This design was run with a modified .lib file in place of the original IHP SG13G2 PDK's. Gate delays, capacitances and power were changed (see the excerpt below), so these are not the results of the original IHP SG13G2. The PDK's .lef, .gds and wire RC files are unchanged.

## src/rtl/lcd_pkg.sv

```systemverilog
// lcd_pkg: shared constants for the LCD clock-string generator.
//   ASCII codes used in the time field, edit-field encoding and small helpers
//   for index sizing and BCD digit rendering.
package lcd_pkg;

   localparam logic [7:0] CH_SPACE  = 8'h20;
   localparam logic [7:0] CH_COLON  = 8'h3A;
   localparam logic [7:0] CH_QMARK  = 8'h3F;
   localparam logic [7:0] CH_DIGIT0 = 8'h30;
   localparam logic [7:0] CH_A      = 8'h41;
   localparam logic [7:0] CH_P      = 8'h50;
   localparam logic [7:0] CH_M      = 8'h4D;

   localparam logic [1:0] EDIT_NONE = 2'd0;
   localparam logic [1:0] EDIT_HOUR = 2'd1;
   localparam logic [1:0] EDIT_MIN  = 2'd2;
   localparam logic [1:0] EDIT_SEC  = 2'd3;

   // Minimum index width able to address every character cell.
   function automatic int idx_w_for(input int cols, input int rows);
      return (cols * rows <= 2) ? 1 : $clog2(cols * rows);
   endfunction

   // Renders one BCD digit; anything above max is shown as '?'.
   function automatic logic [7:0] bcd_char(input logic [3:0] d, input logic [3:0] max);
      return (d > max) ? CH_QMARK : (CH_DIGIT0 + {4'h0, d});
   endfunction

endpackage

```

## src/rtl/lcd_hour_fmt.sv

```systemverilog
// lcd_hour_fmt: combinational hour formatter.
//   hour_10_i/hour1_i : BCD 24h hour
//   mode_12h_i        : 1 = 12h rendering (leading zero as space), 0 = 24h
//   tens_ch_o/units_ch_o : ASCII hour characters ('?' when hour invalid)
//   pm_o              : hour >= 12
//   invalid_o         : hour not a valid BCD value in 0..23
module lcd_hour_fmt
   import lcd_pkg::*;
(
   input  logic [3:0] hour_10_i,
   input  logic [3:0] hour1_i,
   input  logic       mode_12h_i,
   output logic [7:0] tens_ch_o,
   output logic [7:0] units_ch_o,
   output logic       pm_o,
   output logic       invalid_o
);

   logic [7:0] h24;
   logic [7:0] h12;
   logic       tens12;

   always_comb begin
      invalid_o = (hour_10_i > 4'd2) || (hour1_i > 4'd9) ||
                  ((hour_10_i == 4'd2) && (hour1_i > 4'd3));
      h24  = 8'(hour_10_i) * 8'd10 + 8'(hour1_i);
      pm_o = (h24 >= 8'd12);
      // 0 -> 12 AM, 13..23 -> 1..11 PM
      if (h24 == 8'd0)       h12 = 8'd12;
      else if (h24 > 8'd12)  h12 = h24 - 8'd12;
      else                   h12 = h24;
      tens12 = (h12 >= 8'd10);

      if (mode_12h_i) begin
         tens_ch_o  = tens12 ? (CH_DIGIT0 + 8'd1) : CH_SPACE;
         units_ch_o = CH_DIGIT0 + (tens12 ? (h12 - 8'd10) : h12);
      end else begin
         tens_ch_o  = CH_DIGIT0 + {4'h0, hour_10_i};
         units_ch_o = CH_DIGIT0 + {4'h0, hour1_i};
      end

      if (invalid_o) begin
         tens_ch_o  = CH_QMARK;
         units_ch_o = CH_QMARK;
      end
   end

endmodule

```

## src/rtl/lcd_time_string_gen.sv

```systemverilog
// lcd_time_string_gen: maps an LCD character index to ASCII for a COLS x ROWS
// display with an HH:MM:SS [AM|PM] field at (TIME_ROW, TIME_COL).
//   clk, rst (sync, active low)
//   req/index        : one character request per cycle, index = row*COLS+col
//   hour_10..sec1    : live BCD time (24h source)
//   mode_12h, edit_sel : display mode and field under edit (blinks)
//   out/out_valid    : registered answer, valid one cycle after req
// A request for index 0 snapshots the time/mode/edit/blink state so a whole
// frame renders one coherent time even if the counters tick mid-frame.
module lcd_time_string_gen
   import lcd_pkg::*;
#(
   parameter int COLS      = 16,
   parameter int ROWS      = 2,
   parameter int TIME_ROW  = 1,
   parameter int TIME_COL  = 0,
   parameter int IDX_W     = 5,
   parameter int BLINK_DIV = 25000000
) (
   input  logic             clk,
   input  logic             rst,
   input  logic             req,
   input  logic [IDX_W-1:0] index,
   input  logic [3:0]       hour_10,
   input  logic [3:0]       hour1,
   input  logic [3:0]       min_10,
   input  logic [3:0]       min1,
   input  logic [3:0]       sec_10,
   input  logic [3:0]       sec1,
   input  logic             mode_12h,
   input  logic [1:0]       edit_sel,
   output logic [7:0]       out,
   output logic             out_valid
);

   localparam int               CNT_W = (BLINK_DIV > 2) ? $clog2(BLINK_DIV) : 1;
   localparam logic [IDX_W:0]   BASE  = (IDX_W+1)'(TIME_ROW * COLS + TIME_COL);
   localparam logic [CNT_W-1:0] CNT_MAX = CNT_W'(BLINK_DIV - 1);

   logic [CNT_W-1:0] cnt_q, cnt_d;
   logic             blink_q, blink_d;
   logic [3:0]       fr_h10_q, fr_h1_q, fr_m10_q, fr_m1_q, fr_s10_q, fr_s1_q;
   logic             fr_mode_q, fr_blink_q;
   logic [1:0]       fr_edit_q;
   logic [7:0]       out_q, ch_d;
   logic             vld_q;

   // Index 0 answers from live inputs (it is the one that loads the frame).
   logic       use_live;
   logic [3:0] s_h10, s_h1, s_m10, s_m1, s_s10, s_s1;
   logic       s_mode, s_blink;
   logic [1:0] s_edit;

   assign use_live = (index == '0);
   assign s_h10   = use_live ? hour_10  : fr_h10_q;
   assign s_h1    = use_live ? hour1    : fr_h1_q;
   assign s_m10   = use_live ? min_10   : fr_m10_q;
   assign s_m1    = use_live ? min1     : fr_m1_q;
   assign s_s10   = use_live ? sec_10   : fr_s10_q;
   assign s_s1    = use_live ? sec1     : fr_s1_q;
   assign s_mode  = use_live ? mode_12h : fr_mode_q;
   assign s_edit  = use_live ? edit_sel : fr_edit_q;
   assign s_blink = use_live ? blink_q  : fr_blink_q;

   logic [7:0] hr_tens, hr_units;
   logic       hr_pm, hr_inv;

   lcd_hour_fmt u_hour (
      .hour_10_i  (s_h10),
      .hour1_i    (s_h1),
      .mode_12h_i (s_mode),
      .tens_ch_o  (hr_tens),
      .units_ch_o (hr_units),
      .pm_o       (hr_pm),
      .invalid_o  (hr_inv)
   );

   // Address decode relative to the start of the time field.
   logic [IDX_W:0] widx, rel;
   logic           in_field;
   logic [3:0]     off;
   logic           blank_h, blank_m, blank_s;

   assign widx     = {1'b0, index};
   assign rel      = widx - BASE;
   assign in_field = (widx >= BASE) && (rel < (IDX_W+1)'(11));
   assign off      = rel[3:0];
   assign blank_h  = (s_edit == EDIT_HOUR) && !s_blink;
   assign blank_m  = (s_edit == EDIT_MIN)  && !s_blink;
   assign blank_s  = (s_edit == EDIT_SEC)  && !s_blink;

   always_comb begin
      ch_d = CH_SPACE;
      if (in_field) begin
         case (off)
            4'd0:       ch_d = blank_h ? CH_SPACE : hr_tens;
            4'd1:       ch_d = blank_h ? CH_SPACE : hr_units;
            4'd2, 4'd5: ch_d = CH_COLON;
            4'd3:       ch_d = blank_m ? CH_SPACE : bcd_char(s_m10, 4'd5);
            4'd4:       ch_d = blank_m ? CH_SPACE : bcd_char(s_m1, 4'd9);
            4'd6:       ch_d = blank_s ? CH_SPACE : bcd_char(s_s10, 4'd5);
            4'd7:       ch_d = blank_s ? CH_SPACE : bcd_char(s_s1, 4'd9);
            // An invalid hour makes the A/P letter unknowable; 'M' stays.
            4'd9:       if (s_mode) ch_d = hr_inv ? CH_QMARK : (hr_pm ? CH_P : CH_A);
            4'd10:      if (s_mode) ch_d = CH_M;
            default:    ch_d = CH_SPACE;
         endcase
      end
   end

   // Free-running blink timebase, independent of requests.
   always_comb begin
      cnt_d   = cnt_q + CNT_W'(1);
      blink_d = blink_q;
      if (cnt_q == CNT_MAX) begin
         cnt_d   = '0;
         blink_d = ~blink_q;
      end
   end

   always_ff @(posedge clk) begin
      if (!rst) begin
         cnt_q      <= '0;
         blink_q    <= 1'b1;
         fr_h10_q   <= '0;
         fr_h1_q    <= '0;
         fr_m10_q   <= '0;
         fr_m1_q    <= '0;
         fr_s10_q   <= '0;
         fr_s1_q    <= '0;
         fr_mode_q  <= 1'b0;
         fr_edit_q  <= EDIT_NONE;
         fr_blink_q <= 1'b1;
         out_q      <= 8'h00;
         vld_q      <= 1'b0;
      end else begin
         cnt_q   <= cnt_d;
         blink_q <= blink_d;
         vld_q   <= req;
         if (req) begin
            out_q <= ch_d;
            if (use_live) begin
               fr_h10_q   <= hour_10;
               fr_h1_q    <= hour1;
               fr_m10_q   <= min_10;
               fr_m1_q    <= min1;
               fr_s10_q   <= sec_10;
               fr_s1_q    <= sec1;
               fr_mode_q  <= mode_12h;
               fr_edit_q  <= edit_sel;
               fr_blink_q <= blink_q;
            end
         end
      end
   end

   assign out       = out_q;
   assign out_valid = vld_q;

endmodule

```

## config.mk

```make
export PLATFORM = ihp-sg13g2
export DESIGN_NAME = lcd_time_string_gen
export DESIGN_NICKNAME = d
export VERILOG_FILES = /design/src/rtl/lcd_pkg.sv /design/src/rtl/lcd_hour_fmt.sv /design/src/rtl/lcd_time_string_gen.sv
export SDC_FILE = /design/constraint.sdc
export NUM_CORES = 1
export LEC_CHECK = 0
export BUFFER_PORTS_ARGS = -buffer_cell sg13g2_buf_1
export CORE_MARGIN = 25
export CORE_UTILIZATION = 28
export CTS_CLUSTER_SIZE = 4
export DETAILED_ROUTE_END_ITERATION = 10
export GPL_TIMING_DRIVEN = 0
export LIB_FILES = /design/modified/sg13g2_stdcell_typ_1p20V_25C.lib
export PLACE_DENSITY_LB_ADDON = 0.3
export SYNTH_ARGS = -nofsm -noshare
export SYNTH_HDL_FRONTEND = slang
export SYNTH_SLANG_ARGS = --single-unit
```

## constraint.sdc

```tcl
create_clock -name clk -period 6.5 [get_ports clk]
set_input_delay 0 -clock clk [delete_from_list [all_inputs] [get_ports clk]]
set_output_delay 0 -clock clk [all_outputs]
set_load 0.01 [all_outputs]
```

## ihp-sg13g2_excerpts/config.mk

```make
# Excerpt of ihp-sg13g2/config.mk
# A value set with ?= is a default, which the design's own settings replace.
export DONT_USE_CELLS += \
sg13g2_lgcp_1 \
sg13g2_sighold \
sg13g2_slgcp_1 \
sg13g2_dfrbp_2
export CORE_MARGIN ?= 17.5
export PLACE_DENSITY ?= 0.65
export MIN_ROUTING_LAYER    ?= Metal2
export MAX_ROUTING_LAYER    ?= Metal5
```

## ihp-sg13g2_excerpts/tech.lef

```lef
# Excerpt of ihp-sg13g2/lef/sg13g2_tech.lef
LAYER Metal2
  TYPE ROUTING ;
  DIRECTION VERTICAL ;
  PITCH 0.48 ;
  WIDTH 0.20 ;
END Metal2
LAYER Metal3
  TYPE ROUTING ;
  DIRECTION HORIZONTAL ;
  PITCH 0.42 ;
  WIDTH 0.20 ;
END Metal3
LAYER Metal4
  TYPE ROUTING ;
  DIRECTION VERTICAL ;
  PITCH 0.48 ;
  WIDTH 0.20 ;
END Metal4
LAYER Metal5
  TYPE ROUTING ;
  DIRECTION HORIZONTAL ;
  PITCH 0.42 ;
  WIDTH 0.20 ;
END Metal5
# Excerpt of ihp-sg13g2/lef/sg13g2_stdcell.lef
SITE CoreSite
  CLASS CORE ;
  SIZE 0.48 BY 3.78 ;
END CoreSite
```

## ihp-sg13g2_excerpts/setRC.tcl

```tcl
# Excerpt of ihp-sg13g2/setRC.tcl
# Resistance in kohm and capacitance in pF, per um of wire. Final timing uses extracted values instead.
set_layer_rc -layer Metal2 -resistance 2.53519E-03 -capacitance 1.69121E-04
set_layer_rc -layer Metal3 -resistance 1.54329E-03 -capacitance 1.82832E-04
set_layer_rc -layer Metal4 -resistance 6.31424E-04 -capacitance 1.66454E-04
set_layer_rc -layer Metal5 -resistance 6.84051E-04 -capacitance 8.57431E-05
set_wire_rc -signal -resistance 2.07259E-03 -capacitance 1.73072E-04
set_wire_rc -clock -resistance 2.48603E-03 -capacitance 1.44812E-04
```

## ihp-sg13g2_excerpts/modified/cells.lib

```liberty
/* modified .lib: these are not the original PDK's values */
/* An excerpt, not the whole library; the values are the modified ones that the flow read. It holds,
   for a selection of cell families, the type with the most total area after synthesis of run 1.
   Some cells of the worst setup path after layout of run 1 are included. Delay tables are given for
   some arcs of that path, cut to the rows and columns near its slews and loads. Of an arc's
   conditions, only those that set its delay on the path are kept. The other tables are samples, cut
   to their first index points. Everything else is left out. */
/* /design/modified/sg13g2_stdcell_typ_1p20V_25C.lib (modified) */
library (sg13g2_stdcell_typ_1p20V_25C) {
  delay_model : table_lookup;
  capacitive_load_unit (1,pf);
  leakage_power_unit : "1pW";
  time_unit : "1ns";
  voltage_unit : "1V";
  nom_voltage : 1.2;
  power_lut_template (POWER_7x7ds1) {
    variable_1 : input_transition_time;
    variable_2 : total_output_net_capacitance;
  }
  lu_table_template (TIMING_DELAY_7x7ds1) {
    variable_1 : input_net_transition;
    variable_2 : total_output_net_capacitance;
  }
  power_lut_template (passive_POWER_7x1ds1) {
    variable_1 : input_transition_time;
  }
  cell (sg13g2_a21oi_1) {
    area : 9.072;
    cell_leakage_power : 141.951;
    pin (Y) {
      direction : "output";
      function : "!((A1*A2)+B1)";
      timing () {
        related_pin : "B1";
        timing_sense : negative_unate;
        timing_type : combinational;
        when : "(A1 * !A2)";
        cell_fall (TIMING_DELAY_7x7ds1) {
          index_1 ("0.0186, 0.0966");
          index_2 ("0.001, 0.0234, 0.039");
          values ( \
            "0.0300525, 0.100377, 0.147258", \
            "0.0594655, 0.162706, 0.213681" \
          );
        }
      }
    }
    pin (A1) {
      direction : "input";
      capacitance : 0.00406879;
      rise_capacitance : 0.00403099;
      fall_capacitance : 0.00410659;
    }
    pin (A2) {
      direction : "input";
      capacitance : 0.00411681;
      rise_capacitance : 0.00417936;
      fall_capacitance : 0.00405427;
    }
    pin (B1) {
      direction : "input";
      capacitance : 0.00388569;
      rise_capacitance : 0.00398088;
      fall_capacitance : 0.00379052;
    }
  }
  cell (sg13g2_and2_1) {
    area : 9.072;
    cell_leakage_power : 344.025;
    pin (X) {
      direction : "output";
      function : "(A*B)";
      timing () {
        related_pin : "B";
        timing_sense : positive_unate;
        timing_type : combinational;
        cell_rise (TIMING_DELAY_7x7ds1) {
          index_1 ("0.174, 0.3294");
          index_2 ("0.001, 0.0234, 0.039");
          values ( \
            "0.132689, 0.209185, 0.256384", \
            "0.165525, 0.244747, 0.291862" \
          );
        }
      }
    }
    pin (A) {
      direction : "input";
      capacitance : 0.00358501;
      rise_capacitance : 0.00358756;
      fall_capacitance : 0.00358244;
    }
    pin (B) {
      direction : "input";
      capacitance : 0.00357593;
      rise_capacitance : 0.00365119;
      fall_capacitance : 0.00350066;
    }
  }
  cell (sg13g2_buf_1) {
    area : 7.2576;
    cell_leakage_power : 263.658;
    pin (X) {
      direction : "output";
      function : "A";
    }
    pin (A) {
      direction : "input";
      capacitance : 0.00258026;
      rise_capacitance : 0.00261371;
      fall_capacitance : 0.00254682;
    }
  }
  cell (sg13g2_buf_4) {
    area : 14.5152;
    pin (X) {
      direction : "output";
      function : "A";
      timing () {
        related_pin : "A";
        timing_sense : positive_unate;
        timing_type : combinational;
        cell_fall (TIMING_DELAY_7x7ds1) {
          index_1 ("0.0966, 0.174");
          index_2 ("0.001, 0.0936");
          values ( \
            "0.168738, 0.278943", \
            "0.210447, 0.324177" \
          );
        }
      }
    }
    pin (A) {
      direction : "input";
      capacitance : 0.00422045;
      rise_capacitance : 0.00439949;
      fall_capacitance : 0.00404143;
    }
  }
  cell (sg13g2_dfrbpq_1) {
    area : 48.9888;
    cell_leakage_power : 1143.56;
    pin (Q) {
      direction : "output";
      function : "IQ";
      timing () {
        related_pin : "CLK";
        timing_sense : non_unate;
        timing_type : rising_edge;
        cell_rise (TIMING_DELAY_7x7ds1) {
          index_1 ("0.0186, 0.0966, 0.174");
          index_2 ("0.001, 0.0234, 0.039");
          values ( \
            "0.175069, 0.248143, 0.296657", \
            "0.217149, 0.290866, 0.33951", \
            "0.245898, 0.31948, 0.368112" \
          );
        }
      }
    }
    pin (CLK) {
      direction : "input";
      capacitance : 0.00265889;
      rise_capacitance : 0.00285058;
      fall_capacitance : 0.00243526;
      internal_power () {
        rise_power (passive_POWER_7x1ds1) {
          index_1 ("0.0186, 0.0966, 0.174");
          values ( \
            "0.0119305, 0.0115133, 0.0115419" \
          );
        }
      }
    }
    pin (D) {
      direction : "input";
      capacitance : 0.00136284;
      rise_capacitance : 0.00135315;
      fall_capacitance : 0.00137253;
    }
    pin (RESET_B) {
      direction : "input";
      capacitance : 0.00488319;
      rise_capacitance : 0.00489273;
      fall_capacitance : 0.00487524;
    }
    ff (IQ,IQN) {
      clear : "RESET_B'";
      clocked_on : "CLK";
      next_state : "D";
    }
  }
  cell (sg13g2_inv_1) {
    area : 5.4432;
    cell_leakage_power : 85.6844;
    pin (Y) {
      direction : "output";
      function : "!(A)";
      timing () {
        related_pin : "A";
        timing_sense : negative_unate;
        timing_type : combinational;
        cell_rise (TIMING_DELAY_7x7ds1) {
          index_1 ("0.0186, 0.0966");
          index_2 ("0.001, 0.0234, 0.039");
          values ( \
            "0.0222099, 0.0916887, 0.138388", \
            "0.0430201, 0.137569, 0.186129" \
          );
        }
      }
    }
    pin (A) {
      direction : "input";
      capacitance : 0.00355564;
      rise_capacitance : 0.00361981;
      fall_capacitance : 0.00349148;
    }
  }
  cell (sg13g2_mux2_1) {
    area : 18.144;
    cell_leakage_power : 305.46;
    pin (X) {
      direction : "output";
      function : "(!S*A0)+(S*A1)";
      timing () {
        related_pin : "A0";
        timing_sense : positive_unate;
        timing_type : combinational;
        cell_rise (TIMING_DELAY_7x7ds1) {
          index_1 ("0.0186, 0.0966");
          index_2 ("0.001, 0.0234, 0.039");
          values ( \
            "0.155525, 0.294546, 0.38193", \
            "0.225436, 0.365112, 0.452686" \
          );
        }
      }
    }
    pin (A0) {
      direction : "input";
      capacitance : 0.00300299;
      rise_capacitance : 0.00304885;
      fall_capacitance : 0.00295713;
    }
    pin (A1) {
      direction : "input";
      capacitance : 0.00311538;
      rise_capacitance : 0.00316105;
      fall_capacitance : 0.00306971;
    }
    pin (S) {
      direction : "input";
      capacitance : 0.00545433;
      rise_capacitance : 0.00550432;
      fall_capacitance : 0.00540435;
    }
  }
  cell (sg13g2_nand2_1) {
    area : 7.2576;
    cell_leakage_power : 147.867;
    pin (Y) {
      direction : "output";
      function : "!(A*B)";
      timing () {
        related_pin : "B";
        timing_sense : negative_unate;
        timing_type : combinational;
        cell_fall (TIMING_DELAY_7x7ds1) {
          index_1 ("0.174, 0.3294");
          index_2 ("0.001, 0.0234");
          values ( \
            "0.07693, 0.204213", \
            "0.0960264, 0.257489" \
          );
        }
      }
      internal_power () {
        related_pin : "B";
        rise_power (POWER_7x7ds1) {
          index_1 ("0.0186, 0.0966, 0.174");
          index_2 ("0.001, 0.0234");
          values ( \
            "0.00230178, 0.00247588", \
            "0.00212177, 0.00231524", \
            "0.00225905, 0.00224248" \
          );
        }
      }
    }
    pin (A) {
      direction : "input";
      capacitance : 0.00303023;
      rise_capacitance : 0.00307402;
      fall_capacitance : 0.00298643;
    }
    pin (B) {
      direction : "input";
      capacitance : 0.00312703;
      rise_capacitance : 0.00325083;
      fall_capacitance : 0.00300321;
    }
  }
  cell (sg13g2_nor2_1) {
    area : 7.2576;
    cell_leakage_power : 212.284;
    pin (Y) {
      direction : "output";
      function : "!(A+B)";
      internal_power () {
        related_pin : "B";
        rise_power (POWER_7x7ds1) {
          index_1 ("0.0186, 0.0966");
          index_2 ("0.001, 0.0234, 0.039");
          values ( \
            "0.00148145, 0.00175854, 0.0017602", \
            "0.00142613, 0.00159055, 0.00161411" \
          );
        }
      }
    }
    pin (A) {
      direction : "input";
      capacitance : 0.00285824;
      rise_capacitance : 0.00283145;
      fall_capacitance : 0.00288503;
    }
    pin (B) {
      direction : "input";
      capacitance : 0.00274392;
      rise_capacitance : 0.0028132;
      fall_capacitance : 0.00267462;
    }
  }
  cell (sg13g2_nor3_1) {
    area : 9.072;
    pin (Y) {
      direction : "output";
      function : "!(A+B+C)";
      timing () {
        related_pin : "B";
        timing_sense : negative_unate;
        timing_type : combinational;
        cell_rise (TIMING_DELAY_7x7ds1) {
          index_1 ("0.0966, 0.174, 0.3294");
          index_2 ("0.001, 0.0234");
          values ( \
            "0.133146, 0.412474", \
            "0.155144, 0.448684", \
            "0.184149, 0.517812" \
          );
        }
      }
    }
    pin (A) {
      direction : "input";
      capacitance : 0.00283032;
      rise_capacitance : 0.00279192;
      fall_capacitance : 0.00286871;
    }
    pin (B) {
      direction : "input";
      capacitance : 0.00284092;
      rise_capacitance : 0.00283189;
      fall_capacitance : 0.00284997;
    }
    pin (C) {
      direction : "input";
      capacitance : 0.00272483;
      rise_capacitance : 0.00279761;
      fall_capacitance : 0.00265206;
    }
  }
  cell (sg13g2_o21ai_1) {
    area : 9.072;
    cell_leakage_power : 334.33;
    pin (Y) {
      direction : "output";
      function : "!((A1+A2)*B1)";
      timing () {
        related_pin : "A2";
        timing_sense : negative_unate;
        timing_type : combinational;
        cell_rise (TIMING_DELAY_7x7ds1) {
          index_1 ("0.0186, 0.0966, 0.174");
          index_2 ("0.001, 0.0234");
          values ( \
            "0.061408, 0.227182", \
            "0.0922923, 0.264592", \
            "0.113969, 0.301135" \
          );
        }
      }
    }
    pin (A1) {
      direction : "input";
      capacitance : 0.00414701;
      rise_capacitance : 0.00426094;
      fall_capacitance : 0.00403307;
    }
    pin (A2) {
      direction : "input";
      capacitance : 0.00410894;
      rise_capacitance : 0.00433887;
      fall_capacitance : 0.003879;
    }
    pin (B1) {
      direction : "input";
      capacitance : 0.00394784;
      rise_capacitance : 0.00405853;
      fall_capacitance : 0.00383716;
    }
  }
  cell (sg13g2_or2_1) {
    area : 9.072;
    cell_leakage_power : 275.748;
    pin (X) {
      direction : "output";
      function : "(A+B)";
    }
    pin (A) {
      direction : "input";
      capacitance : 0.00234531;
      rise_capacitance : 0.00233634;
      fall_capacitance : 0.00235428;
    }
    pin (B) {
      direction : "input";
      capacitance : 0.00218226;
      rise_capacitance : 0.00223151;
      fall_capacitance : 0.00213301;
    }
  }
  cell (sg13g2_or4_1) {
    area : 14.5152;
    pin (X) {
      direction : "output";
      function : "(A+B+C+D)";
      timing () {
        related_pin : "B";
        timing_sense : positive_unate;
        timing_type : combinational;
        cell_fall (TIMING_DELAY_7x7ds1) {
          index_1 ("0.174, 0.3294");
          index_2 ("0.001, 0.0234");
          values ( \
            "0.423442, 0.586564", \
            "0.4806, 0.6492" \
          );
        }
      }
    }
    pin (A) {
      direction : "input";
      capacitance : 0.00245846;
      rise_capacitance : 0.00247097;
      fall_capacitance : 0.00244595;
    }
    pin (B) {
      direction : "input";
      capacitance : 0.00237229;
      rise_capacitance : 0.00240564;
      fall_capacitance : 0.00233896;
    }
    pin (C) {
      direction : "input";
      capacitance : 0.00234117;
      rise_capacitance : 0.0023896;
      fall_capacitance : 0.00229275;
    }
    pin (D) {
      direction : "input";
      capacitance : 0.00226318;
      rise_capacitance : 0.00236224;
      fall_capacitance : 0.00216411;
    }
  }
  cell (sg13g2_tiehi) {
    area : 7.2576;
    cell_leakage_power : 127.745;
    pin (L_HI) {
      direction : "output";
      function : "1";
    }
  }
  cell (sg13g2_xnor2_1) {
    area : 14.5152;
    cell_leakage_power : 436.278;
    pin (Y) {
      direction : "output";
      function : "!(A^B)";
      timing () {
        related_pin : "A";
        timing_sense : non_unate;
        timing_type : combinational;
        cell_rise (TIMING_DELAY_7x7ds1) {
          index_1 ("0.0186, 0.0966, 0.174");
          index_2 ("0.001, 0.0234");
          values ( \
            "0.070171, 0.240475", \
            "0.1057, 0.281972", \
            "0.127771, 0.317813" \
          );
        }
      }
    }
    pin (A) {
      direction : "input";
      capacitance : 0.0053407;
      rise_capacitance : 0.00537223;
      fall_capacitance : 0.00530917;
    }
    pin (B) {
      direction : "input";
      capacitance : 0.00483389;
      rise_capacitance : 0.00485413;
      fall_capacitance : 0.00481366;
    }
  }
}
```

Results with the modified .lib:
# After elaboration in Yosys (flattened, before gate mapping)
# Cells that the tools add are included.
# op_classes
addsub,12
n_reduce_logical,13
mux,33
eq_ne,14
n_bitwise,2
magnitude_cmp,12
n_mul,1
# op_table
op,count
8-bit two-way mux,10
7-bit two-way mux,11
8-bit one-hot mux with 9 select lines,1
"6-bit by 4-bit adder with 7-bit output, first input constant",6
"25-bit by 1-bit adder with 25-bit output, second input constant",1
"25-bit equality test, second input constant",1
4-bit two-way mux,6
"4-bit by 3-bit equality test with 1-bit output, second input constant",4
"8-bit by 4-bit >= comparator with 1-bit output, second input constant",2
"8-bit by 4-bit subtractor with 8-bit output, second input constant",2
"4-bit by 2-bit equality test with 1-bit output, second input constant",3
"4-bit greater-than comparator, second input constant",3
5-bit two-way mux,2
"6-bit by 8-bit adder with 8-bit output, first input constant",1
8-bit by 4-bit adder with 8-bit output,1
"4-bit equality test, second input constant",2
"4-bit by 2-bit greater-than comparator with 1-bit output, second input constant",2
"4-bit by 3-bit greater-than comparator with 1-bit output, second input constant",2
"8-bit by 4-bit greater-than comparator with 1-bit output, second input constant",1
8-bit zero test,1
"4-bit by 3-bit multiplier with 7-bit output, second input constant",1
"6-bit by 4-bit less-than comparator with 1-bit output, second input constant",1
"5-bit by 5-bit subtractor with 6-bit output, second input constant",1
"5-bit >= comparator, second input constant",1
12 further kinds,21
# word_totals
input_bits,35
output_inout_bits,9
reg_bits,63

# Longest topological paths before layout
# Gate-level depths: netlist of run 1.
# logic_depth
word_depth,15
mapped_depth,14

# Hierarchy
# Synthesis of run 1 repeated with hierarchy kept, for this count alone.
# unflattened
hier_cells,500
hier_area_um2,7427.9
# by_module_without_submodules
mod,instances,area_per_inst_um2,cells_each
lcd_time_string_gen,1,6397.4,400
lcd_hour_fmt,1,1030.5,100

# Worst setup path after synthesis of run 1
# Ideal clock, no wire load.
# synth_path
kind,register to register
start,reg fr_h10_q[2]
end,reg out_q[1] (netlist: out[1])
path_buffers,2
period_less_slack_ns,2.938
t_arrival_ns,2.784
stages_incl_launch_ff,12
setup_slack_ns,3.562
cell_sequence,dfrbpq_1 buf_4 xor2_1 mux2_1 a221oi_1 a21o_1 a21oi_1 or4_1 buf_4 or4_1 nand3_1 a22oi_1
# synth_between
elab_chain_cells,14
word_cells_on_any_way,26
# synth_rtl
item,line_no,rtl
"start, declared",lcd_time_string_gen.sv:42,"logic [3:0] fr_h10_q, fr_h1_q, fr_m10_q, fr_m1_q, fr_s10_q, fr_s1_q;"
"start signal, assigned",lcd_time_string_gen.sv:143,fr_h10_q <= hour_10;
4-bit two-way mux (*),n/a,
4-bit by 3-bit multiplier with 7-bit output,lcd_hour_fmt.sv:26,h24 = 8'(hour_10_i) * 8'd10 + 8'(hour1_i);
8-bit by 4-bit adder with 8-bit output,lcd_hour_fmt.sv:26,
8-bit by 4-bit greater-than comparator with 1-bit output or 8-bit by 4-bit subtractor with 8-bit output (tied branches),lcd_hour_fmt.sv:30,else if (h24 > 8'd12) h12 = h24 - 8'd12;
8-bit two-way mux,lcd_hour_fmt.sv:30,
8-bit two-way mux,lcd_hour_fmt.sv:29,if (h24 == 8'd0) h12 = 8'd12;
8-bit by 4-bit subtractor with 8-bit output or 8-bit by 4-bit >= comparator with 1-bit output (tied branches),"lcd_hour_fmt.sv:36, lcd_hour_fmt.sv:32",
8-bit two-way mux,lcd_hour_fmt.sv:36,units_ch_o = CH_DIGIT0 + (tens12 ? (h12 - 8'd10) : h12);
6-bit by 8-bit adder with 8-bit output,lcd_hour_fmt.sv:36,
8-bit two-way mux,lcd_hour_fmt.sv:34,if (mode_12h_i) begin
8-bit two-way mux,lcd_hour_fmt.sv:42,if (invalid_o) begin
8-bit two-way mux,lcd_time_string_gen.sv:97,4'd1: ch_d = blank_h ? CH_SPACE : hr_units;
8-bit one-hot mux with 9 select lines (*),lcd_time_string_gen.sv:95,case (off)
8-bit two-way mux (*),lcd_time_string_gen.sv:94,if (in_field) begin
"end signal, assigned",lcd_time_string_gen.sv:141,out_q <= ch_d;
"end, declared",lcd_time_string_gen.sv:45,"logic [7:0] out_q, ch_d;"
# Every way passes the cells marked *; elsewhere a longest branch is shown, timed or not.
# A chain may end at the register's enable or synchronous reset.

# Final worst setup path of run 1
# layout_path
start,in index[2]
end,reg out_q[2] (netlist: out[2])
# layout_between
elab_chain_cells,15
word_cells_on_any_way,79
# layout_rtl
item,line_no,rtl
"start, declared",lcd_time_string_gen.sv:23,"input logic [IDX_W-1:0] index,"
5-bit zero test,lcd_time_string_gen.sv:54,assign use_live = (index == '0);
4-bit two-way mux,n/a,
4-bit by 3-bit multiplier with 7-bit output,lcd_hour_fmt.sv:26,
8-bit by 4-bit adder with 8-bit output,lcd_hour_fmt.sv:26,
8-bit by 4-bit subtractor with 8-bit output or 8-bit by 4-bit greater-than comparator with 1-bit output (tied branches),lcd_hour_fmt.sv:30,
8-bit two-way mux,lcd_hour_fmt.sv:30,
8-bit two-way mux,lcd_hour_fmt.sv:29,
8-bit by 4-bit subtractor with 8-bit output or 8-bit by 4-bit >= comparator with 1-bit output (tied branches),"lcd_hour_fmt.sv:36, lcd_hour_fmt.sv:32",
8-bit two-way mux,lcd_hour_fmt.sv:36,
6-bit by 8-bit adder with 8-bit output,lcd_hour_fmt.sv:36,
8-bit two-way mux,lcd_hour_fmt.sv:34,
8-bit two-way mux,lcd_hour_fmt.sv:42,
8-bit two-way mux,lcd_time_string_gen.sv:97,
8-bit one-hot mux with 9 select lines,lcd_time_string_gen.sv:95,
8-bit two-way mux (*),lcd_time_string_gen.sv:94,
# Marked as above.

# Use of the excerpt's cells after synthesis of run 1
# synth_cell_usage
cell,count,total_area_um2
dfrbpq_1,62,3037.3
nor2_1,66,479.0
nand2_1,63,457.2
a21oi_1,49,444.5
mux2_1,17,308.4
xnor2_1,20,290.3
nor3_1,28,254.0
o21ai_1,28,254.0
and2_1,21,190.5
buf_1,24,174.2
inv_1,20,108.9
buf_4,7,101.6
or2_1,7,63.5
or4_1,3,43.5
tiehi,1,7.3
types not in the excerpt (21),170,1962.8
all cells,586,8177.1

# Worst setup path after layout of run 1, arc by arc
# Loads are pin plus wire capacitance. Wire resistance can move a delay away from a plain table lookup.
# layout_path_start
kind,input to register
input_arrival_ns,0.0000
# layout_arcs
cell,pins,edges,wire_delay_in_ns,input_slew_ns,output_load_pF,cell_delay_ns,t_out_ns
dlygate4sd3_1,A to X,fall to fall,0.0000,0.0001,0.0120,0.6540,0.6541
buf_8,A to X,fall to fall,0.0002,0.1079,0.0124,0.1824,0.8366
buf_1,A to X,fall to fall,0.0001,0.0398,0.0376,0.2513,1.0880
or4_1,B to X,fall to fall,0.0002,0.2054,0.0095,0.4970,1.5852
buf_4,A to X,fall to fall,0.0001,0.1165,0.0449,0.2313,1.8166
nor2_2,B to Y,fall to rise,0.0015,0.0845,0.0111,0.1164,1.9346
buf_8,A to X,rise to rise,0.0001,0.0980,0.0108,0.1657,2.1004
buf_1,A to X,rise to rise,0.0000,0.0385,0.0587,0.3753,2.4757
buf_4,A to X,rise to rise,0.0001,0.4111,0.0136,0.3629,2.8387
buf_1,A to X,rise to rise,0.0001,0.0819,0.0618,0.4212,3.2601
buf_2,A to X,rise to rise,0.0026,0.4323,0.0156,0.3282,3.5909
buf_1,A to X,rise to rise,0.0000,0.0947,0.0417,0.3366,3.9276
and2_1,B to X,rise to rise,0.0003,0.2952,0.0124,0.1984,4.1262
a21oi_1,B1 to Y,rise to fall,0.0002,0.0715,0.0293,0.1612,4.2876
nor3_1,B to Y,fall to rise,0.0005,0.3007,0.0146,0.3766,4.6647
nand2_1,B to Y,rise to fall,0.0002,0.3275,0.0045,0.1210,4.7859
o21ai_1,A2 to Y,fall to rise,0.0000,0.0766,0.0074,0.1332,4.9191
a21o_1,A2 to X,rise to rise,0.0001,0.1168,0.0055,0.1871,5.1063
# layout_path_end
t_arrival_ns,5.1064
t_required_ns,6.9345
setup_slack_ns,1.8282

Results with the modified .lib:
==> results_dict.tcl, run 1 <==
set metrics [dict create \
    yosysSeqAreaShare 0.371 \
    cts.clk_slew.worst_paths_ns 0.06 \
    yosys.area.top_type "dfrbpq_1" \
    taps 0 \
    final_cells 757 \
    synth_seq_cells 62 \
    worstMarginPinSlew_ns 0.601 \
    area.growth.synth_to_final_pct 25.5 \
    cp.arrival_ns 5.11 \
    wl_metal3_um 8720 \
    drt-initial-drc-count 201 \
    synth_top_area_share 0.371 \
    rows 44 \
    power_density_nw_per_um2 109 \
    cts_buffers 17 \
    min_period_over_period 0.719 \
    grt_antenna_before_repair 0 \
    violations "max-fanout violations" \
    place_hpwl_um 15100 \
    endpoint "out[2]$_SDFFE_PN0P_" \
    worst_r2r_endpoint "out[4]$_SDFFE_PN0P_" \
    status "complete, but fails checks" \
    startpoint "index[2]" \
    insertedDiodeCount 0 \
    end_kind "register" \
    cp_data_required_time_ns 6.93 \
    path_max_fanout 8 \
    cts_sinks 62 \
    clk_latency_ns 0.57 \
    ios 44 \
    drt_drc_violations_left 0 \
    gp_congestion 0.488 \
    slew_violations 0 \
    via_count 4427 \
    start_util 0.289 \
    final_area_um2 10300 \
    netlist_area_um2 8180 \
    viasPerCell 5.85 \
    hold_ws_ns 0.0314 \
    wl_metal4_um 484 \
    die_x_um 221 \
    r2r_setup_slack_ns 2.73 \
    yosysWarnings 1 \
    clock-root-buffer "buf_8" \
    setup-violations-final 0 \
    cts-htree-levels 4 \
    wl_per_cell_um 24.6 \
    grt_pass1_vias 4640 \
    start_kind "input port" \
    post_dp_cell_area_um2 9110 \
    globalRouteTotalUtil 0.0527 \
    grt_overflow 0 \
    p_leak_nw 2590 \
    rsz0062_at_grt "false" \
    drt-total-wl_um 18600 \
    synthCells 586 \
    skew_ns 0.00989 \
    path_class "in -> reg" \
    ant_nets 0 \
    p_total_mw 1.11 \
    final.setup.tns_ns 0 \
    hp-class "in -> reg" \
    peakVddDrop_v 0.00176 \
    dieArea_um2 48800 \
    drive_gt1_frac 0.0581 \
    slew_headroom 0.760 \
    grt_max_degree 17 \
    ys_top_cells_by_area "dfrbpq_1 37%, nor2_1 5.9%, nand2_1 5.6%" \
    hold_violations 0 \
    cts_tree "done" \
    clockBufferDepth 2 \
    post-route-min-period_ns 4.67 \
    wl_metal2_um 9410 \
    cap_violations 0 \
    r2r-start "fr_h10_q[2]$_SDFFE_PN0P_" \
    drv_fanout 1 \
    fillers 1852 \
    ys_types 36 \
    numPortBuffers 34 \
    dp.cells 714 \
    drt-pass1-iter-count 4 \
    avgSynthCellArea_um2 14.0 \
    core_area_um2 28300 \
    grt_pass1_wl_um 29200 \
    r2r_cells 11 \
    nets 792 \
    chipHeight_um 221 \
    fmax_mhz 214 \
]
[critical path, cell delays in order]
cell	delay [ns]
dlygate4sd3_1	0.65
buf_8	0.18
buf_1	0.25
or4_1	0.50
buf_4	0.23
nor2_2	0.12
buf_8	0.17
buf_1	0.38
buf_4	0.36
buf_1	0.42
buf_2	0.33
buf_1	0.34
and2_1	0.20
a21oi_1	0.16
nor3_1	0.38
nand2_1	0.12
o21ai_1	0.13
a21o_1	0.19
[cell families after synthesis]
group | after synthesis | synth area share
AOI/OAI and AO/OA | 111 | 0.138
other | 2 | 0.00178
buffers and inverters | 63 | 0.0657
xor gates and xnor gates | 40 | 0.0710
muxes | 18 | 0.0402
DFF | 62 | 0.371
and+or+nand+nor | 290 | 0.312
[cell usage after synthesis]
library cell / instances
and2_1: 21
tielo: 1
or2_1: 7
nand3_1: 43
or4_1: 3
buf_1: 24
inv_1: 20
tiehi: 1
nand4_1: 12
or3_1: 5
mux2_1: 17
buf_4: 7
a221oi_1: 11
nand2_1: 63
and3_1: 2
nor2b_1: 7
a21oi_2: 1
xor2_1: 20
nand3b_1: 4
nor2_1: 66
and4_1: 5
nor4_2: 1
o21ai_1: 28
nor4_1: 12
buf_8: 3
dfrbpq_1: 62
xnor2_1: 20
nor2_2: 2
nor3_1: 28
a22oi_1: 11
nor3_2: 1
a21oi_1: 49
a21o_1: 11
mux2_2: 1
buf_2: 9
nand2b_1: 8
[layer usage]
layer | GRT usage | up-vias | share of wire
Metal1 | - | 2362 | -
Metal2 | 0.124 | 1982 | 0.51
Metal3 | 0.0896 | 83 | 0.47
Metal4 | 0 | 0 | 0.026
Metal5 | 0 | - | 0
[state kept, by name, indices dropped and copies added, names as in the netlist]
name,cells
fr_h10_q,4
fr_s10_q,4
fr_m10_q,4
fr_m1_q,4
cnt_q,25
fr_h1_q,4
fr_s1_q,4
fr_mode_q,1
fr_blink_q,1
out_valid,1
blink_q,1
out,7
fr_edit_q,2
[worst min path at each step]
| stage | from | end | slack [ns] | depth (start not counted) |
|---|---|---|---|---|
| 3_5_place_dp | sec1[3] | fr_s1_q[3]$_SDFFE_PN0P_ | 0.28 | 3 |
| 2_1_floorplan | min1[0] | fr_m1_q[0]$_SDFFE_PN0P_ | 0.14 | 2 |
| 4_1_cts | index[3] | out[1]$_SDFFE_PN0P_ | 0.001 | 4 |
| 5_1_grt | index[3] | out[1]$_SDFFE_PN0P_ | 0.01 | 4 |
| 3_3_place_gp | sec1[3] | fr_s1_q[3]$_SDFFE_PN0P_ | 0.26 | 3 |
| 6_report | index[3] | out[1]$_SDFFE_PN0P_ | 0.03 | 4 |
[power breakdown]
part | total (mW) | internal (mW) | switching (mW)
clock network | 0.452 | 0.302 | 0.148
registers | 0.562 | 0.559 | 0.00326
logic | 0.101 | 0.0388 | 0.0617
total | 1.11 | 0.899 | 0.212
[cells in the final DEF (no fill, tap or decap), drive strengths merged, types with 2 or more instances in the layout]
cell,count
a21o,11
a21oi,50
a221oi,11
a22oi,11
and2,21
and3,2
and4,5
buf,129
dfrbpq,62
dlygate4sd3,24
inv,20
mux2,18
nand2,63
nand2b,8
nand3,43
nand3b,4
nand4,12
nor2,68
nor2b,7
nor3,29
nor4,13
o21ai,28
or2,7
or3,5
or4,3
tiehi,62
xnor2,20
xor2,20
[stage by stage]
step	utilization	worst slack, ns
3_3_place_gp	0.313	3.20
5_1_grt	0.362	1.53
3_5_place_dp	0.321	2.01
6_report	0.362	1.83
2_1_floorplan	-	3.56
4_1_cts	0.362	1.88
[timing repair]
item / CTS / global route
setup buffers: 0 / 0
gates resized for setup: 0 / 0
hold endpoints to repair: 26 / 0
hold buffers: 24 / 0
[area by class of cell]
type / instances / area, um2 / share of cell area
plain buffers: 43 / 428 / 0.0417
clock buffers: 19 / 767 / 0.0748
inverters: 20 / 109 / 0.0106
multi-input cells: 459 / 4590 / 0.447
flip-flops and latches: 62 / 3040 / 0.296
tie cells: 63 / 457 / 0.0445
repair buffers: 91 / 878 / 0.0855
(Power assumes the default switching activity.)
==> run 2, diff against run 1 <==
Clock period 6.5 ns to 4.15 ns, I/O delays scaled along.
Results with the modified .lib:
==> results_dict.tcl, run 2 (synthesis results as in run 1) <==
set metrics [dict create \
    status "complete, but fails checks" \
    violations "max-fanout violations" \
    grt_overflow 0 \
    drt-initial-drc-count 175 \
    hp-class "in -> reg" \
    drt_drc_violations_left 0 \
    drv_fanout 1 \
    min_period_over_period 0.904 \
    p_leak_nw 2590 \
    taps 0 \
    min_to "out[1]$_SDFFE_PN0P_" \
    clockBufferDepth 2 \
    drt-pass1-iter-count 4 \
    start_util 0.289 \
    peakVddDrop_v 0.00275 \
    utilization 0.362 \
    regMostFlops "cnt_q" \
    end_kind "register" \
    clk_latency_ns 0.57 \
    grt_pass1_vias 4634 \
    place_hpwl_um 15100 \
    path_cells "buf_1 -> buf_4 -> buf_1 -> nor4_2 -> nand2_1 -> buf_4 -> buf_1 -> buf_2 -> buf_1 -> buf_2 -> buf_1 -> a21oi_1 -> nor4_1 -> o21ai_1 -> nor4_1 -> nand2b_1 -> a221oi_1" \
    cts-htree-levels 4 \
    numPortBuffers 34 \
    final_common_cell "buf_1" \
    ios 44 \
    wl_per_cell_um 24.6 \
    area.growth.synth_to_final_pct 25.6 \
    hold_violations 0 \
    path_max_fanout 8 \
    drt-total-wl_um 18600 \
    insertedDiodeCount 0 \
    fmax_mhz 267 \
    cts_tree "done" \
    power_density_nw_per_um2 170 \
    clock-root-buffer "buf_8" \
    slew_headroom 0.746 \
    cp.arrival_ns 4.16 \
    cts_sinks 62 \
    hp-start "index[3]" \
    r2r_setup_slack_ns 0.43 \
    globalRouteTotalUtil 0.0527 \
    start_kind "input port" \
    crit_slowest_cell "buf_1" \
    grt_pass1_wl_um 29300 \
    critPathMostFrequentCell "buf_1" \
    cp_data_required_time_ns 4.56 \
    path_class "in -> reg" \
    cpPeakStageDelay_ns 0.42 \
    die_x_um 221 \
    rows 44 \
    via_count 4429 \
    ant_nets 0 \
    post-route-min-period_ns 3.75 \
    slew_violations 0 \
    p_total_mw 1.74 \
    worstMarginPinSlew_ns 0.637 \
    cts.clk_slew.worst_paths_ns 0.06 \
    final.setup.tns_ns 0 \
    r2r-start "fr_h10_q[2]$_SDFFE_PN0P_" \
    grt_max_degree 17 \
    chipHeight_um 221 \
    worst_r2r_endpoint "out[4]$_SDFFE_PN0P_" \
    setup-violations-final 0 \
    core_area_um2 28300 \
    hold_depth 4 \
    skew_ns 0.0101 \
    cap_violations 0 \
    fillers 1855 \
    grt_antenna_before_repair 0 \
    gp_congestion 0.488 \
    r2r_cells 11 \
    final_cell_mix "90 x buf_1, 66 x nor2_1, 63 x nand2_1" \
    cts_buffers 17 \
    rsz0062_at_grt "false" \
    drive_gt1_frac 0.0594 \
    cts_setup_buffers 0 \
    largest_reg_flops 25 \
    nets 792 \
    dieArea_um2 48800 \
    viasPerCell 5.85 \
]
[run 2: worst max path at each step]
stage	startpoint	end	slack, ns
detailed placement	index[3]	out[2]$_SDFFE_PN0P_	-0.34
finish	index[0]	out[4]$_SDFFE_PN0P_	0.40
global route	fr_h10_q[2]$_SDFFE_PN0P_	out[4]$_SDFFE_PN0P_	0.08
CTS	index[3]	out[2]$_SDFFE_PN0P_	0.24
floorplan	fr_h10_q[2]$_SDFFE_PN0P_	out[1]$_SDFFE_PN0P_	1.21
global placement	fr_h10_q[2]$_SDFFE_PN0P_	out[4]$_SDFFE_PN0P_	0.85
[run 2: layer usage]
layer,wire length [um],track usage,share of wire
Metal3,8790,0.0895,0.47
Metal2,9380,0.125,0.50
Metal4,463,0,0.025
Metal5,0,0,0
[run 2: layout make-up]
| type | count | area [um2] | area share |
|---|---|---|---|
| clock buffers | 19 | 767 | 0.0747 |
| multi-input cells | 459 | 4590 | 0.447 |
| flip-flops and latches | 62 | 3040 | 0.296 |
| repair buffers | 91 | 880 | 0.0857 |
| inverters | 20 | 109 | 0.0106 |
| plain buffers | 43 | 428 | 0.0417 |
| tie cells | 63 | 457 | 0.0445 |
[run 2: repair_timing]
action                                  4_1_cts  5_1_grt
endpoints found under the setup margin        0        2
resized for setup                             0        1
endpoints found under the hold margin        26        0
hold buffers                                 24        0
[run 2: worst max-delay path: cells and delay by family]
family	cells	cell delay (ns)
buf+inv	9	2.56
simple gates	5	1.12
compound gates	3	0.47
[run 2: report_power, final]
group	switching [mW]	total, mW	internal [mW]
clock	0.231	0.706	0.473
combinational	0.0963	0.157	0.0609
sequential	0.00507	0.880	0.875
total	0.332	1.74	1.41
[run 2: stage by stage]
stage	hold WS, ns	cells	setup WS (ns)	instance area (um2)
2_1_floorplan	0.144	647	1.21	8620
3_3_place_gp	0.262	681	0.853	8870
3_5_place_dp	0.278	714	-0.336	9110
4_1_cts	0.00120	757	0.241	10300
5_1_grt	0.0148	757	0.0847	10300
6_report	0.0316	757	0.398	10300
==> run 3, diff against run 2 <==
--- a/config.mk
+++ b/config.mk
@@ -14,2 +14,3 @@
 export LIB_FILES = /design/modified/sg13g2_stdcell_typ_1p20V_25C.lib
+export MAX_ROUTING_LAYER = Metal4
 export PLACE_DENSITY_LB_ADDON = 0.3
--- a/constraint.sdc
+++ b/constraint.sdc
@@ -3,2 +3,2 @@
 set_output_delay 0 -clock clk [all_outputs]
-set_load 0.01 [all_outputs]
+set_load 0.005 [all_outputs]
Results with the modified .lib:
==> results_dict.tcl, run 3 (synthesis results as in run 1) <==
set metrics [dict create \
    via_count 4454 \
    status "complete, but fails checks" \
    start_util 0.289 \
    skew_ns 0.00820 \
    metal3_usage 0.0893 \
    grt_antenna_before_repair 0 \
    grtUsagemetal2 0.124 \
    drt-total-wl_um 18600 \
    busiest_layer "Metal2" \
    slew_violations 0 \
    slew_headroom 0.766 \
    power_density_nw_per_um2 170 \
    path_max_fanout 8 \
    p_leak_nw 2590 \
    nets 792 \
    end_kind "register" \
    post_dp_cell_area_um2 9110 \
    start_kind "input port" \
    insertedDiodeCount 0 \
    grt_overflow 0 \
    clock-root-buffer "buf_8" \
    cts_buffers 17 \
    cp_data_required_time_ns 4.56 \
    fillers 1855 \
    final_cells 757 \
    chipHeight_um 221 \
    clk_latency_ns 0.57 \
    cts_sinks 62 \
    min_period_over_period 0.905 \
    final_area_um2 10300 \
    rows 44 \
    peakVddDrop_v 0.00274 \
    cts_tree "done" \
    cts-htree-levels 4 \
    place_hpwl_um 15100 \
    place_ws_ns -0.336 \
    fmax_mhz 266 \
    dp.cells 714 \
    cap_violations 0 \
    drv_fanout 1 \
    core_area_um2 28300 \
    ant_nets 0 \
    clockBufferDepth 2 \
    setup-violations-final 0 \
    violations "max-fanout violations" \
    cts.clk_slew.worst_paths_ns 0.06 \
    wl_metal2_um 9240 \
    globalRouteTotalUtil 0.0731 \
    drt-initial-drc-count 163 \
    hp-class "in -> reg" \
    viasPerCell 5.88 \
    grt_pass1_vias 4660 \
    wl_metal3_um 8830 \
    die_x_um 221 \
    metal4_usage 0.00118 \
    cp.arrival_ns 4.16 \
    drive_gt1_frac 0.0594 \
    hold_ws_ns 0.0211 \
    utilization 0.362 \
    post-route-min-period_ns 3.76 \
    numPortBuffers 34 \
    gp_congestion 0.601 \
    grt_pass1_wl_um 29400 \
    hold_violations 0 \
    grt_max_degree 17 \
    ios 44 \
    dieArea_um2 48800 \
    drt_drc_violations_left 0 \
    final_cell_mix "90 x buf_1, 66 x nor2_1, 63 x nand2_1" \
    cts_setup_buffers 0 \
    drt-pass1-iter-count 5 \
    wl_metal4_um 564 \
    area.growth.synth_to_final_pct 25.6 \
    worstMarginPinSlew_ns 0.587 \
    regMostFlops "cnt_q" \
    final_common_cell "buf_1" \
    rsz0062_at_grt "false" \
    wl_per_cell_um 24.6 \
    setup_ws_ns 0.393 \
    path_class "in -> reg" \
    largest_reg_flops 25 \
    taps 0 \
]
==> run 3: final timing paths <==
kind,start,end,slack [ns],depth (start not counted)
worst max-delay path,index[0],out[4]$_SDFFE_PN0P_,0.39,17
worst min-delay path,index[3],out[1]$_SDFFE_PN0P_,0.02,4
worst max register to register,fr_h10_q[2]$_SDFFE_PN0P_,out[4]$_SDFFE_PN0P_,0.41,11
worst min register to register,fr_m10_q[0]$_SDFFE_PN0P_,fr_m10_q[0]$_SDFFE_PN0P_,0.37,2
==> run 3: layout make-up <==
class | instances | area, um2 | area share
repair buffers | 91 | 880 | 0.0857
tie cells | 63 | 457 | 0.0445
inverters | 20 | 109 | 0.0106
plain buffers | 43 | 428 | 0.0417
multi-input cells | 459 | 4590 | 0.447
flip-flops and latches | 62 | 3040 | 0.296
clock buffers | 19 | 767 | 0.0747
==> run 3: critical path, cell delays in order <==
cell,delay [ns]
buf_1,0.11
buf_4,0.19
buf_1,0.31
nor4_2,0.26
nand2_1,0.10
buf_4,0.18
buf_1,0.32
buf_2,0.31
buf_1,0.42
buf_2,0.33
buf_1,0.41
a21oi_1,0.20
nor4_1,0.29
o21ai_1,0.17
nor4_1,0.31
nand2b_1,0.15
a221oi_1,0.10
==> run 3: repair_timing <==
| action | 4_1_cts | 5_1_grt |
|---|---|---|
| hold endpoints to repair | 26 | 0 |
| hold buffers | 24 | 0 |
| resized for setup | 0 | 1 |
| setup endpoints to repair | 0 | 2 |
==> run 3: power breakdown <==
part           switching, mW  internal, mW  total, mW
clock network          0.232         0.472      0.706
logic                 0.0960        0.0608      0.157
registers            0.00514         0.875      0.880
total                  0.333          1.41       1.74
==> run 3: metal layers <==
layer / vias to the layer above / share of wire
Metal5: - / 0
Metal4: 0 / 0.030
Metal3: 89 / 0.47
Metal2: 2004 / 0.50
Metal1: 2361 / -
==> run 3: metrics by stage <==
| stage | power, mW | TNS [ns] |
|---|---|---|
| after detailed placement | 1.04 | -4.04 |
| final | 1.74 | 0 |
| after global routing | 1.80 | 0 |
| after global placement | 1.03 | 0 |
| after floorplan | 0.996 | 0 |
| after CTS | 1.75 | 0 |
